## src/rtl/sortmax_datapath.sv

```systemverilog
// sortmax_datapath
//   Data-path responder for the sortmax controller. Executes the controller's
//   control lines y1..y20 (ctl[k] = y(k+1)) on a small word array and returns
//   status lines x1..x5 (stat[k] = x(k+1)). Host load/clear/start on one side,
//   a first-word-fall-through result FIFO on the other.
//
//   Ports:
//     clk, rst          clock (rising edge), asynchronous active-high reset
//     ctl[19:0]         control lines from the controller
//     stat[4:0]         status lines, combinational from registers
//     start, clr        host run request / array clear pulses (ignored while busy)
//     load_valid/ready  host word handshake, load_data is the word
//     out_valid/ready   result FIFO handshake, out_data is the FIFO head
//     busy              run in progress
//     ovf               sticky: a result push was dropped on a full FIFO
//     err_rsv           sticky: a reserved control line (y13..y20) was asserted
module sortmax_datapath #(
  parameter int unsigned WIDTH = 8,
  parameter int unsigned DEPTH = 8,
  parameter int unsigned OFIFO = 4
) (
  input  logic             clk,
  input  logic             rst,
  input  logic [19:0]      ctl,
  output logic [4:0]       stat,
  input  logic             start,
  input  logic             clr,
  input  logic             load_valid,
  output logic             load_ready,
  input  logic [WIDTH-1:0] load_data,
  output logic             out_valid,
  input  logic             out_ready,
  output logic [WIDTH-1:0] out_data,
  output logic             busy,
  output logic             ovf,
  output logic             err_rsv
);

  localparam int unsigned AW  = (DEPTH > 1) ? $clog2(DEPTH) : 1;
  localparam int unsigned CW  = $clog2(DEPTH + 1);
  localparam int unsigned PW  = (OFIFO > 1) ? $clog2(OFIFO) : 1;
  localparam int unsigned OCW = $clog2(OFIFO + 1);

  localparam logic [AW-1:0]  IMAX  = AW'(DEPTH - 1);
  localparam logic [CW-1:0]  CFULL = CW'(DEPTH);
  localparam logic [PW-1:0]  PMAX  = PW'(OFIFO - 1);
  localparam logic [OCW-1:0] OFULL = OCW'(OFIFO);

  // Array state
  logic [WIDTH-1:0] mem [DEPTH];
  logic [CW-1:0]    count;
  logic [AW-1:0]    i, j, mi;
  logic [WIDTH-1:0] mx, tmp;
  logic             go;

  // Result FIFO state
  logic [WIDTH-1:0] fifo [OFIFO];
  logic [PW-1:0]    wp, rp;
  logic [OCW-1:0]   fcnt;

  // Decoded control lines
  logic y1, y2, y3, y4, y5, y6, y7, y8, y9, y10, y11, y12;
  logic rsv_hit;

  logic load_beat;
  logic fifo_full, fifo_empty;
  logic pop, push_ok;

  always_comb begin
    y1  = ctl[0];
    y2  = ctl[1];
    y3  = ctl[2];
    y4  = ctl[3];
    y5  = ctl[4];
    y6  = ctl[5];
    y7  = ctl[6];
    y8  = ctl[7];
    y9  = ctl[8];
    y10 = ctl[9];
    y11 = ctl[10];
    y12 = ctl[11];
    rsv_hit = |ctl[19:12];
  end

  function automatic logic [PW-1:0] next_ptr(input logic [PW-1:0] p);
    return (p == PMAX) ? '0 : p + PW'(1);
  endfunction

  always_comb begin
    load_ready = !busy && (count < CFULL);
    load_beat  = load_valid && load_ready;
    fifo_full  = (fcnt == OFULL);
    fifo_empty = (fcnt == '0);
    out_valid  = !fifo_empty;
    out_data   = fifo_empty ? '0 : fifo[rp];
    pop        = out_valid && out_ready;
    // A full FIFO still accepts a push when the head leaves in the same edge.
    push_ok    = y12 && (!fifo_full || pop);
    stat       = {go, fifo_full, (count == '0), (mx >= mem[j]), (i == IMAX)};
  end

  // Array, index and host-side registers. Later assignments in this block
  // take precedence, which encodes the collision rules: y2 over y4, y1 over
  // y9/y10, y8 over y7 on the same address, clr over a same-edge load beat.
  always_ff @(posedge clk or posedge rst) begin
    if (rst) begin
      for (int unsigned k = 0; k < DEPTH; k++) begin
        mem[k] <= '0;
      end
      count   <= '0;
      i       <= '0;
      j       <= '0;
      mi      <= '0;
      mx      <= '0;
      tmp     <= '0;
      go      <= 1'b0;
      busy    <= 1'b0;
      err_rsv <= 1'b0;
    end else begin
      if (load_beat) begin
        mem[count[AW-1:0]] <= load_data;
        count              <= count + CW'(1);
      end
      if (clr && !busy) begin
        count <= '0;
      end

      if (start && !busy && (count != '0)) begin
        go <= 1'b1;
      end
      if (y2) begin
        go   <= 1'b0;
        busy <= 1'b1;
      end
      if (y11) begin
        busy <= 1'b0;
      end

      if (y4 && (i != IMAX)) begin
        i <= i + AW'(1);
      end
      if (y2) begin
        i <= '0;
      end

      if (y5 && (j != IMAX)) begin
        j <= j + AW'(1);
      end
      if (y3) begin
        j <= i;
      end

      if (y9) begin
        mx <= '0;
      end
      if (y10) begin
        mi <= i;
      end
      if (y1) begin
        mx <= mem[j];
        mi <= j;
      end

      if (y6) begin
        tmp <= mem[i];
      end
      if (y7) begin
        mem[i] <= mx;
      end
      if (y8) begin
        mem[mi] <= tmp;
      end

      if (rsv_hit) begin
        err_rsv <= 1'b1;
      end
    end
  end

  always_ff @(posedge clk or posedge rst) begin
    if (rst) begin
      for (int unsigned k = 0; k < OFIFO; k++) begin
        fifo[k] <= '0;
      end
      wp   <= '0;
      rp   <= '0;
      fcnt <= '0;
      ovf  <= 1'b0;
    end else begin
      if (push_ok) begin
        fifo[wp] <= mem[i];
        wp       <= next_ptr(wp);
      end
      if (pop) begin
        rp <= next_ptr(rp);
      end
      case ({push_ok, pop})
        2'b10:   fcnt <= fcnt + OCW'(1);
        2'b01:   fcnt <= fcnt - OCW'(1);
        default: fcnt <= fcnt;
      endcase
      if (y12 && fifo_full && !pop) begin
        ovf <= 1'b1;
      end
    end
  end

endmodule

```

## config.mk

```make
export PLATFORM = asap7
export DESIGN_NAME = sortmax_datapath
export DESIGN_NICKNAME = d
export VERILOG_FILES = /design/src/rtl/sortmax_datapath.sv
export SDC_FILE = /design/constraint.sdc
export NUM_CORES = 1
export LEC_CHECK = 0
export ABC_AREA = 1
export BUFFER_PORTS_ARGS = -buffer_cell BUFx2_ASAP7_75t_R
export CAP_MARGIN = 20
export CORE_MARGIN = 1
export CORE_UTILIZATION = 32
export CORNER = BC
export CTS_CLUSTER_SIZE = 12
export DETAILED_ROUTE_END_ITERATION = 6
export GPL_TIMING_DRIVEN = 1
export PLACE_DENSITY = 0.57
export REMOVE_ABC_BUFFERS = 1
export SLEW_MARGIN = 5
export SYNTH_ARGS = -nofsm -noshare
export SYNTH_HDL_FRONTEND = slang
export SYNTH_SLANG_ARGS = --single-unit
```

## constraint.sdc

```tcl
# times in ps, capacitances in fF
create_clock -name clk -period 380 [get_ports clk]
set_input_delay 38 -clock clk [delete_from_list [all_inputs] [get_ports clk]]
set_output_delay 38 -clock clk [all_outputs]
set_load 2 [all_outputs]
```

==> reports/metrics.cfg, run 1 <==
[grt]
busiest_layer = M2
overflow = 0
grt_pass1_wl_mm = 6.17
m2_usage_pct = 22.3
grtUsagem3_pct = 18.2
global_route.usage.m4_pct = 2.19
grt_max_degree = 77
track_usage_pct = 9.15
grt_pass1_vias = 10100

[power_and_ir_drop]
ir_worst_vdd_v = 0.00464
powerDensity_nw_per_um2 = 19500
fin_total_pwr_mw = 3.22
leakage_nw = 87.1

[placement]
portBuffers = 51
dp.cells = 1431
gp_congestion = 0.626
pre_cts_ws_ps = 52.9
dp_hpwl_mm = 3.11

[logic_synthesis]
synth-seq-area-share_pct = 34.7
async_flop_share_pct = 100
synth_commonest_cells = 159 x AO21x1, 136 x DFFASRHQNx1, 115 x INVx1, 94 x NOR2x1, 82 x OAI21x1
synthAdderAreaFrac_pct = 0
yosysMostFrequentCell = AO21x1
synth_comb_area_leader = compound AO/OA/AOI/OAI gates
synthXorXnorAreaFrac_pct = 0.756
synth_area_leader_cell = DFFASRHQNx1
synth_flop_cell = DFFASRHQNx1
synth_area_sq_um = 149
post_synth_and_or_nand_nor_area_fraction_pct = 22.7
synth_seq_cells = 136
synth_area_leaders = DFFASRHQNx1 35%, AO21x1 9.4%, OAI21x1 6.4%
synth.top_cell.area_share_pct = 34.7
ys_warn_count = 1
syn_inst = 1145
syn-mean-instance-area_sq_um = 0.130
synth-compound-area-share_pct = 33.6
netlist-cell-type-count = 43

[sta]
slew_viol_final = 0
whs_ps = -0.426
rsz0062_at_grt = no
skew_ps = 9.08
hold_viol = 1
fmax_ghz = 2.76
maxSlewHeadroom_pct = 23.3
setup_viol = 0
min_period_over_period_pct = 95.3
worst_pin_slew_ps = 245
fin_tns_setup_ps = 0
setup_slack_ps = 17.8
min_period_ps = 362

[setup_path]
cpMostUsedCell = OAI21x1
setup.worst_path.start_class = flop
cpPeakStageDelay_ps = 68
worstPathArrival_ps = 324
crit_path_end_kind = primary output
worst-path-max-fanout = 15
path_class = reg -> out
crit_slowest_cell = DFFASRHQNx1
crit_chain = NOR2x2 -> INVx1 -> OAI22x1 -> OAI21x1 -> AOI21x1 -> OAI21x1 -> AOI21x1 -> OAI21x1 -> BUFx2
cp.required_ps = 342
rrSetupSlack_ps = 99

[detailed_routing]
vias = 11600
drc = 0
first_iter_violations = 252
avgViaCountPerCell = 7.87
drt_first_pass_iters = 4
routed_wl_mm = 4.24
ant_nets = 0
routedWlPerCell_um = 2.88

[floorplan]
fp-row-count = 79
die-area_sq_um = 554
core_region_area_sq_um = 458
die_w_um = 23.5
die_y_um = 23.5
ios = 52
start_util_pct = 32.4

[finish]
nets = 1337
drive_gt1_share_pct = 20.7
n_fill_cell = 2268
area_delta_synth_final_pct = 11.2
num_antenna_cells = 0
final_cells = 1473
final_util_pct = 36.0

[clock_network]
clock_sinks = 136
cts_tree = done
cts_max_path_buffers = 2
clkTransAtPathRegs_ps = 12
htreeDepth = 4
root_buffer = BUFx8
clk_latency_ps = 65
ctsResizeCount = 0
numCtsBuffers = 17

[flow_run]
cap_violations = 0

[run_status]
status = finished, violations left
violations = hold timing

[min_path]
hp-class = in -> async

==> placed cells by master, fill, tap and decap left out, types with 2 or more instances in the layout <==
cell type    count
NAND3x1         16
AO22x1           2
AOI22x1         20
OR2x2            5
OA21x2          32
OR3x1            3
OAI21x1         82
INVx3            8
TIEHIx1        136
OAI22x1         50
INVx5            5
INVx1          114
AOI21x1         67
BUFx6f           2
BUFx8            2
AO221x1          4
BUFx16f         16
OA211x2         16
AO32x1          14
INVx2            8
AND2x4           4
DFFASRHQNx1    136
NAND2x2         18
NOR2x2           7
INVx4            7
NAND2x1         72
AND3x1          68
AND4x1           2
BUFx3           13
NOR2x1          94
BUFx2           60
XOR2x2           6
AO21x1         159
AND2x2          58
==> sequential cells by signal (all words and copies together), names as in the netlist <==
register	count
j	3
mx	8
wp	2
busy	1
mem	64
err_rsv	1
i	3
rp	2
fcnt	3
mi	3
ovf	1
tmp	8
go	1
fifo	32
count	4
==> power breakdown <==
| group | switching (mW) | total [mW] | internal [mW] |
|---|---|---|---|
| Clock | 0.284 | 0.720 | 0.435 |
| Sequential | 0.277 | 1.11 | 0.829 |
| Combinational | 0.826 | 1.39 | 0.567 |
| Total | 1.39 | 3.22 | 1.83 |
==> worst max-delay path, delay by kind of cell (launching register included) <==
family / cells / cell delay, ps
and+or+nand+nor: 1 / 42
DFF: 1 / 68
buffers and inverters: 2 / 56
AOI/OAI and AO/OA: 6 / 85
==> kinds of logic (layout without fill, tap and decap cells) <==
logic type,Yosys count,after routing
compound gates,451,451
other cells,1,136
xor+xnor,7,7
buf+inv,200,235
simple gates,350,350
flops,136,136
==> area by class of cell <==
class	count	area, sq um	area share, %
Clock buffer	18	5.48	3.32
Clock inverter	13	1.17	0.706
Inverter	129	5.99	3.63
Multi-Input combinational cell	808	84.7	51.2
Sequential cell	136	51.6	31.2
Tap cell	158	4.61	2.79
Tie cell	136	5.95	3.60
Timing Repair Buffer	75	5.80	3.51
==> through the flow <==
stage	hold slack, ps	area, sq um
2_1_floorplan	32.0	148
3_3_place_gp	37.8	158
3_5_place_dp	38.7	158
4_1_cts	0.433	165
5_1_grt	0.485	165
6_report	-0.426	165
==> repair_timing <==
| item | in CTS | in global routing |
|---|---|---|
| setup endpoints to repair | 1 | 0 |
| hold buffers | 9 | 0 |
| endpoints found under the hold margin | 41 | 0 |
| setup buffers | 2 | 0 |
==> worst paths after layout <==
check,to,cells after the start,from
worst max-delay path,stat[1],9,j[1]$_DFFE_PP0P_
worst min-delay path,ovf$_DFFE_PP0P_,3,rst
worst max register to register,mem[20]$_DFF_PP0_,6,i[1]$_DFFE_PP0P_
worst min register to register,mx[1]$_DFFE_PP0P_,1,mx[1]$_DFFE_PP0P_
max in group asynchronous,mx[6]$_DFFE_PP0P_,4,rst
min in group clk,ovf$_DFFE_PP0P_,3,ctl[11]
==> routing by layer <==
layer	part of all wire, %	wire (um)
M6	0.071	3
M3	49	2090
M2	39	1670
M5	2.0	85
M4	9.2	390
M7	0	0
Power figures use the tool's default switching activity.
==> inputs of run 2 (changes only) <==
--- a/config.mk
+++ b/config.mk
@@ -5,7 +5,7 @@
 export SDC_FILE = /design/constraint.sdc
 export NUM_CORES = 1
 export LEC_CHECK = 0
-export ABC_AREA = 1
+export ABC_AREA = 0
 export BUFFER_PORTS_ARGS = -buffer_cell BUFx2_ASAP7_75t_R
 export CAP_MARGIN = 20
 export CORE_MARGIN = 1
@@ -13,6 +13,7 @@
 export CORNER = BC
 export CTS_CLUSTER_SIZE = 12
 export DETAILED_ROUTE_END_ITERATION = 6
+export GPL_ROUTABILITY_DRIVEN = 0
 export GPL_TIMING_DRIVEN = 1
 export PLACE_DENSITY = 0.57
 export REMOVE_ABC_BUFFERS = 1
==> run 2 against run 1 <==
Net effect: the run now ends clean; final cell count decreased by 13%; sequential power increased by 5%; largest power group is now sequential cells; synthesized cell count decreased by 16%; critical path type unchanged; sequential cell count unchanged; highest routed layer is now M5; combinational power decreased by 21%; design area decreased by 10%; core utilization about the same; worst setup slack got worse by 2.2 ps.
==> reports/metrics.cfg, run 2 <==
[finish]
finalInstanceArea_sq_um = 148
regMostFlops = mem
nets = 1153
n_fill_cell = 2037
drive_gt1_share_pct = 28.8
final_util_pct = 36.0
mostFrequentLayoutCells = 136 x DFFASRHQNx1, 136 x TIEHIx1, 97 x INVx1
final_cells = 1282
num_antenna_cells = 0
largest_reg_flops = 64
area_delta_synth_final_pct = 11.9
largest_registers = mem: 64 flops, fifo: 32 flops

[grt]
global_route.usage.m4_pct = 2.63
overflow = 0
m2_usage_pct = 22.6
grtUsagem3_pct = 17.2
grt_max_degree = 67
grt_pass1_wl_mm = 5.46
grt_pass1_vias = 8635
track_usage_pct = 8.99
busiest_layer = M2

[floorplan]
die_w_um = 22.3
die-area_sq_um = 499
fp-row-count = 75
core_region_area_sq_um = 411
die_y_um = 22.3
ios = 52
start_util_pct = 32.2

[clock_network]
numCtsBuffers = 17
clk_latency_ps = 66
cts_max_path_buffers = 2
postCtsSetupBuffers = 0
root_buffer = BUFx4
htreeDepth = 4
cts_tree = done
clock_sinks = 136
clkTransAtPathRegs_ps = 13

[sta]
worst_pin_slew_ps = 162
slew_viol_final = 0
hold_viol = 0
fin_tns_setup_ps = 0
fmax_ghz = 2.74
min_period_over_period_pct = 95.9
whs_ps = 3.34
setup_slack_ps = 15.5
maxSlewHeadroom_pct = 49.5
setup_viol = 0
rsz0062_at_grt = no
skew_ps = 5.39
min_period_ps = 364

[min_path]
hold_depth = 4
hp-class = in -> reg

[setup_path]
crit_slowest_cell = DFFASRHQNx1
path_class = reg -> out
crit_family = buffers and inverters
rr_startpoint = i[1]$_DFFE_PP0P_
crit_chain = BUFx4f -> INVx11 -> NAND2x1 -> OA211x2 -> OR4x1 -> MAJx2 -> OA211x2 -> OAI21x1 -> BUFx2
rr_worst_depth = 6
worstPathArrival_ps = 326
rrSetupSlack_ps = 82
crit_end = stat[1]
cpMostUsedCell = OA211x2
r2r_end = mem[45]$_DFF_PP0_
cp.depth = 9
worst-path-max-fanout = 33
setup.worst_path.start_class = flop
cpPeakStageDelay_ps = 41
crit_path_end_kind = primary output
cp.required_ps = 342
crit_start = j[0]$_DFFE_PP0P_
path_buf_inv = 3

[run_status]
status = completed

[detailed_routing]
vias = 10400
first_iter_violations = 387
avgViaCountPerCell = 8.12
routedWlPerCell_um = 2.92
drc = 0
routed_wl_mm = 3.75
drt_first_pass_iters = 4
ant_nets = 0

[logic_synthesis]
syn_inst = 959
async_flop_share_pct = 100
synth_commonest_cells = 136 x DFFASRHQNx1, 98 x INVx1, 76 x OA21x2, 75 x AOI21x1, 74 x NAND2x1
synth-seq-area-share_pct = 39.0
syn-mean-instance-area_sq_um = 0.138
synth_area_leader_cell = DFFASRHQNx1
synth_seq_cells = 136
synth_area_leaders = DFFASRHQNx1 39%, AOI21x1 6.6%, OA21x2 5.9%
synth_area_sq_um = 132
synth.top_cell.area_share_pct = 39.0
netlist-cell-type-count = 42
ys_warn_count = 1
synth_flop_cell = DFFASRHQNx1
yosysMostFrequentCell = DFFASRHQNx1

[power_and_ir_drop]
fin_total_pwr_mw = 2.85
powerDensity_nw_per_um2 = 19200
ir_worst_vdd_v = 0.00683
leakage_nw = 73.5

[placement]
pre_cts_ws_ps = 82.2
portBuffers = 51
dp_hpwl_mm = 2.71
dp.cells = 1229
dpl-instance-area_sq_um = 141

[flow_run]
cap_violations = 0

[run 2: cell types whose count changed after synthesis, moves of 26 or more]
cell     previous run  this run
AO21x1            159        66
OAI21x1            82        16
NOR2x1             94        40
AND3x1             68        22
AO221x1             4        50
OA21x2             32        76
OAI22x1            50         8
OA211x2            16        49
BUFx2              34        66
OR3x1               3        35
BUFx3              27         1
[run 2: how the worst min path moves through the flow]
stage / slack, ps / end / startpoint
after floorplan: 32 / go$_DFFE_PP0P_ / ctl[1]
after global placement: 39 / mem[12]$_DFF_PP0_ / mem[12]$_DFF_PP0_
after detailed placement: 40 / mem[12]$_DFF_PP0_ / mem[12]$_DFF_PP0_
after CTS: 0.2 / count[2]$_DFFE_PP0P_ / clr
after global routing: 1 / rp[0]$_DFFE_PP0P_ / out_ready
final: 3 / rp[0]$_DFFE_PP0P_ / out_ready
[run 2: layout make-up]
cell class / count / area, sq um / area share, %
clock buffer: 22 / 4.36 / 2.94
clock inverter: 10 / 1.39 / 0.936
inverter: 102 / 4.69 / 3.17
multi-input combinational: 646 / 69.7 / 47.1
sequential: 136 / 51.6 / 34.8
tap: 150 / 4.37 / 2.95
tie: 136 / 5.95 / 4.02
timing repair buffer: 80 / 6.04 / 4.08
[run 2: tightest hold or removal path: stages]
cell and delay (ps):
BUFx2 10, BUFx2 17, AOI21x1 9, NOR2x1 6
[run 2: power by group]
part	total (mW)	switching, mW	leakage, nW	internal (mW)
clock network	0.591	0.253	4.88	0.338
registers	1.16	0.319	16.0	0.841
logic	1.10	0.528	52.5	0.568
[run 2: what timing repair did]
action	CTS	global route
endpoints found under the hold margin	53	1
endpoints found under the setup margin	0	1
resized for setup	0	2
hold buffers	20	1
[run 2: per-layer routing]
metal | vias to the layer above | share of wire, % | routed length, um
M2 | 5876 | 40 | 1490
M4 | 63 | 11 | 406
M7 | - | 0 | 0
M6 | 0 | 0 | 0
M1 | 3617 | - | -
M3 | 850 | 48 | 1800
M5 | 0 | 1.3 | 50
[run 2: kinds of logic (layout without fill, tap and decap cells)]
| group | Yosys count | in the layout | share of synthesized area, % |
|---|---|---|---|
| compound gates | 384 | 384 | 34.1 |
| xor+xnor | 7 | 7 | 0.849 |
| fa+ha+maj | 3 | 3 | 0.298 |
| buf+inv | 176 | 214 | 8.31 |
| flops | 136 | 136 | 39.0 |
| other cells | 1 | 136 | 0.0331 |
| simple gates | 252 | 252 | 17.4 |
